[src/rtl/alu_sequencer.sv]
// Four-phase MIPS R-type sequencer driving an external ALU, with a 32-entry register file.
// Define ALU_SEQUENCER_ILLEGAL_CHECK_EN to reject non-ALU instructions (no write, illegal pulse).
module alu_sequencer #(
    parameter int unsigned DATA_W = 32
) (
    input  logic              clock,
    input  logic              reset_n,
    input  logic [31:0]       instr,
    input  logic              instr_valid,
    output logic              instr_ready,
    output logic [2:0]        enable_fsm,
    output logic [5:0]        opcode,
    output logic [5:0]        function_code,
    output logic [DATA_W-1:0] n_in1,
    output logic [DATA_W-1:0] n_in2,
    input  logic [DATA_W-1:0] alu_result,
    output logic              done,
    output logic              illegal,
    input  logic [4:0]        dbg_addr,
    output logic [DATA_W-1:0] dbg_data
);

    typedef enum logic [2:0] {
        StIdle      = 3'b000,
        StDecode    = 3'b001,
        StExecute   = 3'b010,
        StWriteback = 3'b011
    } stateT;

    stateT             stateQ, stateD;
    logic [31:0]       instrQ;
    logic [DATA_W-1:0] regs [32];
    logic [5:0]        opcodeQ, functQ;
    logic [DATA_W-1:0] nIn1Q, nIn2Q;
    logic              doneQ;
    logic              accept, legal, writeEn;
    logic [4:0]        rsAddr, rtAddr, rdAddr;
    logic              unusedShamt;

    assign rsAddr      = instrQ[25:21];
    assign rtAddr      = instrQ[20:16];
    assign rdAddr      = instrQ[15:11];
    assign unusedShamt = ^instrQ[10:6];

    // Gated by reset_n so the handshake stays closed for the whole reset assertion.
    assign instr_ready = reset_n & (stateQ == StIdle);
    assign accept      = instr_valid & instr_ready;

    always_comb begin
        stateD = stateQ;
        case (stateQ)
            StIdle:      if (accept) stateD = StDecode;
            StDecode:    stateD = StExecute;
            StExecute:   stateD = StWriteback;
            StWriteback: stateD = StIdle;
            default:     stateD = StIdle;
        endcase
    end

`ifdef ALU_SEQUENCER_ILLEGAL_CHECK_EN
    logic illegalQ;

    always_comb begin
        legal = 1'b0;
        if (instrQ[31:26] == 6'b000000) begin
            case (instrQ[5:0])
                6'b100000, 6'b100010, 6'b100110, 6'b100100, 6'b100101: legal = 1'b1;
                default: legal = 1'b0;
            endcase
        end
    end

    always_ff @(posedge clock or negedge reset_n) begin
        if (!reset_n) begin
            illegalQ <= 1'b0;
        end else begin
            illegalQ <= (stateQ == StWriteback) && !legal;
        end
    end

    assign illegal = illegalQ;
`else
    assign legal   = 1'b1;
    assign illegal = 1'b0;
`endif

    assign writeEn = (stateQ == StWriteback) && (rdAddr != 5'd0) && legal;

    always_ff @(posedge clock or negedge reset_n) begin
        if (!reset_n) begin
            stateQ  <= StIdle;
            instrQ  <= '0;
            opcodeQ <= '0;
            functQ  <= '0;
            nIn1Q   <= '0;
            nIn2Q   <= '0;
            doneQ   <= 1'b0;
        end else begin
            stateQ <= stateD;
            doneQ  <= (stateQ == StWriteback);
            if (accept) begin
                instrQ <= instr;
            end
            // ALU-facing fields only change here, so they hold through EXECUTE and beyond.
            if (stateQ == StDecode) begin
                opcodeQ <= instrQ[31:26];
                functQ  <= instrQ[5:0];
                nIn1Q   <= regs[rsAddr];
                nIn2Q   <= regs[rtAddr];
            end
        end
    end

    always_ff @(posedge clock or negedge reset_n) begin
        if (!reset_n) begin
            for (int i = 0; i < 32; i++) begin
                regs[i] <= '0;
            end
        end else if (writeEn) begin
            regs[rdAddr] <= alu_result;
        end
    end

    assign enable_fsm    = stateQ;
    assign opcode        = opcodeQ;
    assign function_code = functQ;
    assign n_in1         = nIn1Q;
    assign n_in2         = nIn2Q;
    assign done          = doneQ;
    assign dbg_data      = regs[dbg_addr];

endmodule
[config.mk]
export PLATFORM = ihp-sg13g2
export DESIGN_NAME = alu_sequencer
export DESIGN_NICKNAME = d
export VERILOG_FILES = /design/src/rtl/alu_sequencer.sv
export SDC_FILE = /design/constraint.sdc
export NUM_CORES = 2
export LEC_CHECK = 0
export ABC_AREA = 1
export BUFFER_PORTS_ARGS = -buffer_cell sg13g2_buf_2
export CORE_MARGIN = 22
export CORE_UTILIZATION = 64
export DETAILED_ROUTE_END_ITERATION = 12
export PLACE_DENSITY_LB_ADDON = 0.1
export SKIP_LAST_GASP = 1
export SLEW_MARGIN = 10
export SYNTH_ARGS = -nofsm -noshare
export SYNTH_HDL_FRONTEND = slang
export SYNTH_SLANG_ARGS = --single-unit
[constraint.sdc]
create_clock -name clock -period 1.9 [get_ports clock]
set_clock_uncertainty 0.2 [all_clocks]
set_input_delay 0 -clock clock [delete_from_list [all_inputs] [get_ports clock]]
set_output_delay 0 -clock clock [all_outputs]
set_load 0.02 [all_outputs]
==> results_dict.tcl <==
set metrics [dict create \
    rows 126 \
    clkSlewWorstSetupHoldPaths_ns 0.02 \
    finalHoldViolCount 0 \
    gp_congestion 0.599 \
    cts_buffers 187 \
    crit_path_max_incr_delay_ns 0.38 \
    ys_types 32 \
    synthCells 11000 \
    grt_setup_unrepaired "true" \
    p_leak_uw 5.64 \
    nNetsFinal 12100 \
    worst_setup_path_start_kind "flop" \
    cts.path.max_buffers 4 \
    cts.sinks 1098 \
    die_h_um 522 \
    grt.metal3_usage_pct 34.1 \
    dieArea_um2 272000 \
    insertion_delay_ns 0.43 \
    synth_ff_type "dfrbpq_1" \
    crit-reg2reg-launch "enable_fsm[0]" \
    grt_pass1_wl_mm 631 \
    tightest_slew_ns 0.419 \
    fillers 11500 \
    pre_cts_ws_ns -0.206 \
    ant_nets 0 \
    synth.area.top_cells "dfrbpq_1 37%, nand2_1 14%, nand3_1 10%" \
    slowest_stage "dlygate4sd3_1" \
    end_kind "flop" \
    slew_headroom_pct 83.3 \
    metal4_usage_pct 2.72 \
    syn_avg_cell_area_um2 13.3 \
    syn2layout_area_growth_pct 5.94 \
    gr-total-overflow 0 \
    period_minus_slack_ns 1.87 \
    critPathArrivalTime_ns 1.98 \
    cp-startpoint "enable_fsm[0]" \
    cp.depth 8 \
    crit_fanout 6 \
    core-area_um2 227000 \
    min_path_cells 2 \
    drtIter0Drc 8339 \
    layout-drive-gt1-share_pct 11.0 \
    cap_violations 0 \
    viasPerCell 7.08 \
    synth_area_leader_cell "dfrbpq_1" \
    ff_latch_area_um2 53800 \
    ys_seq_area_share_pct 36.8 \
    root_buffer "buf_16" \
    start_util_pct 64.2 \
    synth_common_cells "2849 x nand2_1, 1655 x nand3_1, 1537 x o21ai_1" \
    critPathKind "reg2reg" \
    path_buf_inv 3 \
    vias 85400 \
    synth_warnings 1 \
    hpwl_mm 345 \
    finalMaxSlewViolations 0 \
    yosysMostFrequentCell "nand2_1" \
    die_w_um 522 \
    grt_usage_pct 20.4 \
    worst_ep_required_time_ns 2.01 \
    max_freq_mhz 535 \
    wl_per_cell_um 36.9 \
    grt_max_degree 17 \
    violations "max-fanout violations" \
    ir_drop_uv 27200 \
    first_pass_iters 5 \
    route.final.wire_length_mm 445 \
    critPathTopFamily "buffers and inverters" \
    power.density_nw_per_um2 762 \
    finalCritPeriodShare_pct 98.4 \
    status "complete, but fails checks" \
    setup_ws_ns 0.0313 \
    finalSetupViolCount 0 \
    ff2ff_path_depth 8 \
    htreeDepth 5 \
    multi_input_area_um2 64900 \
    dpl_cell_area_um2 143000 \
    drc 0 \
    nWellTaps 0 \
    hold_path.startpoint "regs[320]" \
    hold_path_class "reg2reg" \
    synth_seq_cells 1098 \
    antenna_found_initial 5 \
    grt-busiest-layer "Metal2" \
    io-pin-count 186 \
    grt_pass1_vias 77300 \
    io_buffer_count 178 \
    path_cells "nor2_1, and2_1, nand2_2, buf_1, nor2_1, dlygate4sd3_1, a21oi_1, dlygate4sd3_1" \
    synth_top_area_share_pct 36.8 \
    synth_area_um2 146000 \
    design_area_um2 155000 \
    cts_tree "done" \
    use_metal2_pct 45.8 \
    drv_fanout 1 \
]
==> area by class of cell <==
class,instances,area share [%]
sequential,1098,34.8
inverter,758,2.74
antenna,2,0.00703
multi-input combinational,7713,41.9
clock buffer,198,5.80
timing repair buffer,2285,14.8
tie,2,0.00938
==> worst min-delay path, cell delays in order (launching register included) <==
cell and delay [ns]:
dfrbpq_1 0.17, nand2_1 0.04, o21ai_1 0.04
==> metal layers <==
layer   routed length [um]  share of wire [%]
Metal2              183000                 41
Metal3              205000                 46
Metal4               53700                 12
Metal5                3270               0.74
==> stage by stage <==
| step | power, uW | util, % | setup TNS (ns) | hold WS (ns) | std cells |
|---|---|---|---|---|---|
| 2_1_floorplan | 82100 | - | 0 | -0.103 | 11000 |
| 3_3_place_gp | 91300 | 63.0 | 0 | -0.0159 | 11700 |
| 3_5_place_dp | 92500 | 63.1 | -1.89 | -0.0213 | 11700 |
| 4_1_cts | 116000 | 67.9 | 0 | 0.00402 | 12000 |
| 5_1_grt | 123000 | 68.0 | -0.0579 | 0.0452 | 12100 |
| 6_report | 118000 | 68.1 | 0 | 0.0876 | 12100 |
==> path summary, 6_finish.rpt <==
kind / endpoint / slack (ns)
worst max-delay path: instrQ[1] / 0.03
worst min-delay path: regs[320] / 0.09
worst max register to register: instrQ[1] / 0.03
worst min register to register: regs[320] / 0.09
max in group asynchronous: regs[536] / 0.31
min in group asynchronous: regs[353] / 0.32
==> repair_timing <==
action	in CTS	in global routing
gates resized for setup	11	32
setup buffers	0	10
cloned	0	0
pin swaps	2	12
hold endpoints to repair	823	0
setup endpoints to repair	23	74
hold buffers	125	0
==> placed cells by master (no fill, tap or decap), drive strengths merged, types with 16 or more instances in the layout <==
cell type and count:
nand2 2977, buf 2358, nand3 1655, o21ai 1537, dfrbpq 1098, inv 758, a21oi 748, nor2 431
nand2b 201, dlygate4sd3 125, a22oi 38, nor3 36, nand3b 29, nor2b 21, a221oi 16
==> power breakdown <==
| part | internal, uW | switching, uW | total, uW |
|---|---|---|---|
| combinational | 16600 | 29100 | 45700 |
| sequential | 43300 | 6130 | 49400 |
| clock | 15200 | 7740 | 22900 |
| total | 75000 | 43000 | 118000 |
==> state kept, by name, summed over array words and instances (netlist names) <==
signal / cells
instrQ: 27
n_in1: 32
opcode: 6
function_code: 6
enable_fsm: 2
n_in2: 32
done: 1
regs: 992
==> cells by family (layout without fill, tap and decap cells) <==
kind of cell              count (synthesis)  count (layout)  synth area share [%]
AOI/OAI and AO/OA                      2341            2341                  14.7
DFF                                    1098            1098                  36.8
other                                     1               4               0.00497
xor gates and xnor gates                  1               1               0.00993
and+or+nand+nor                        5371            5371                  29.7
buffers and inverters                  2142            3241                  18.8
Power figures use the tool's default switching activity.
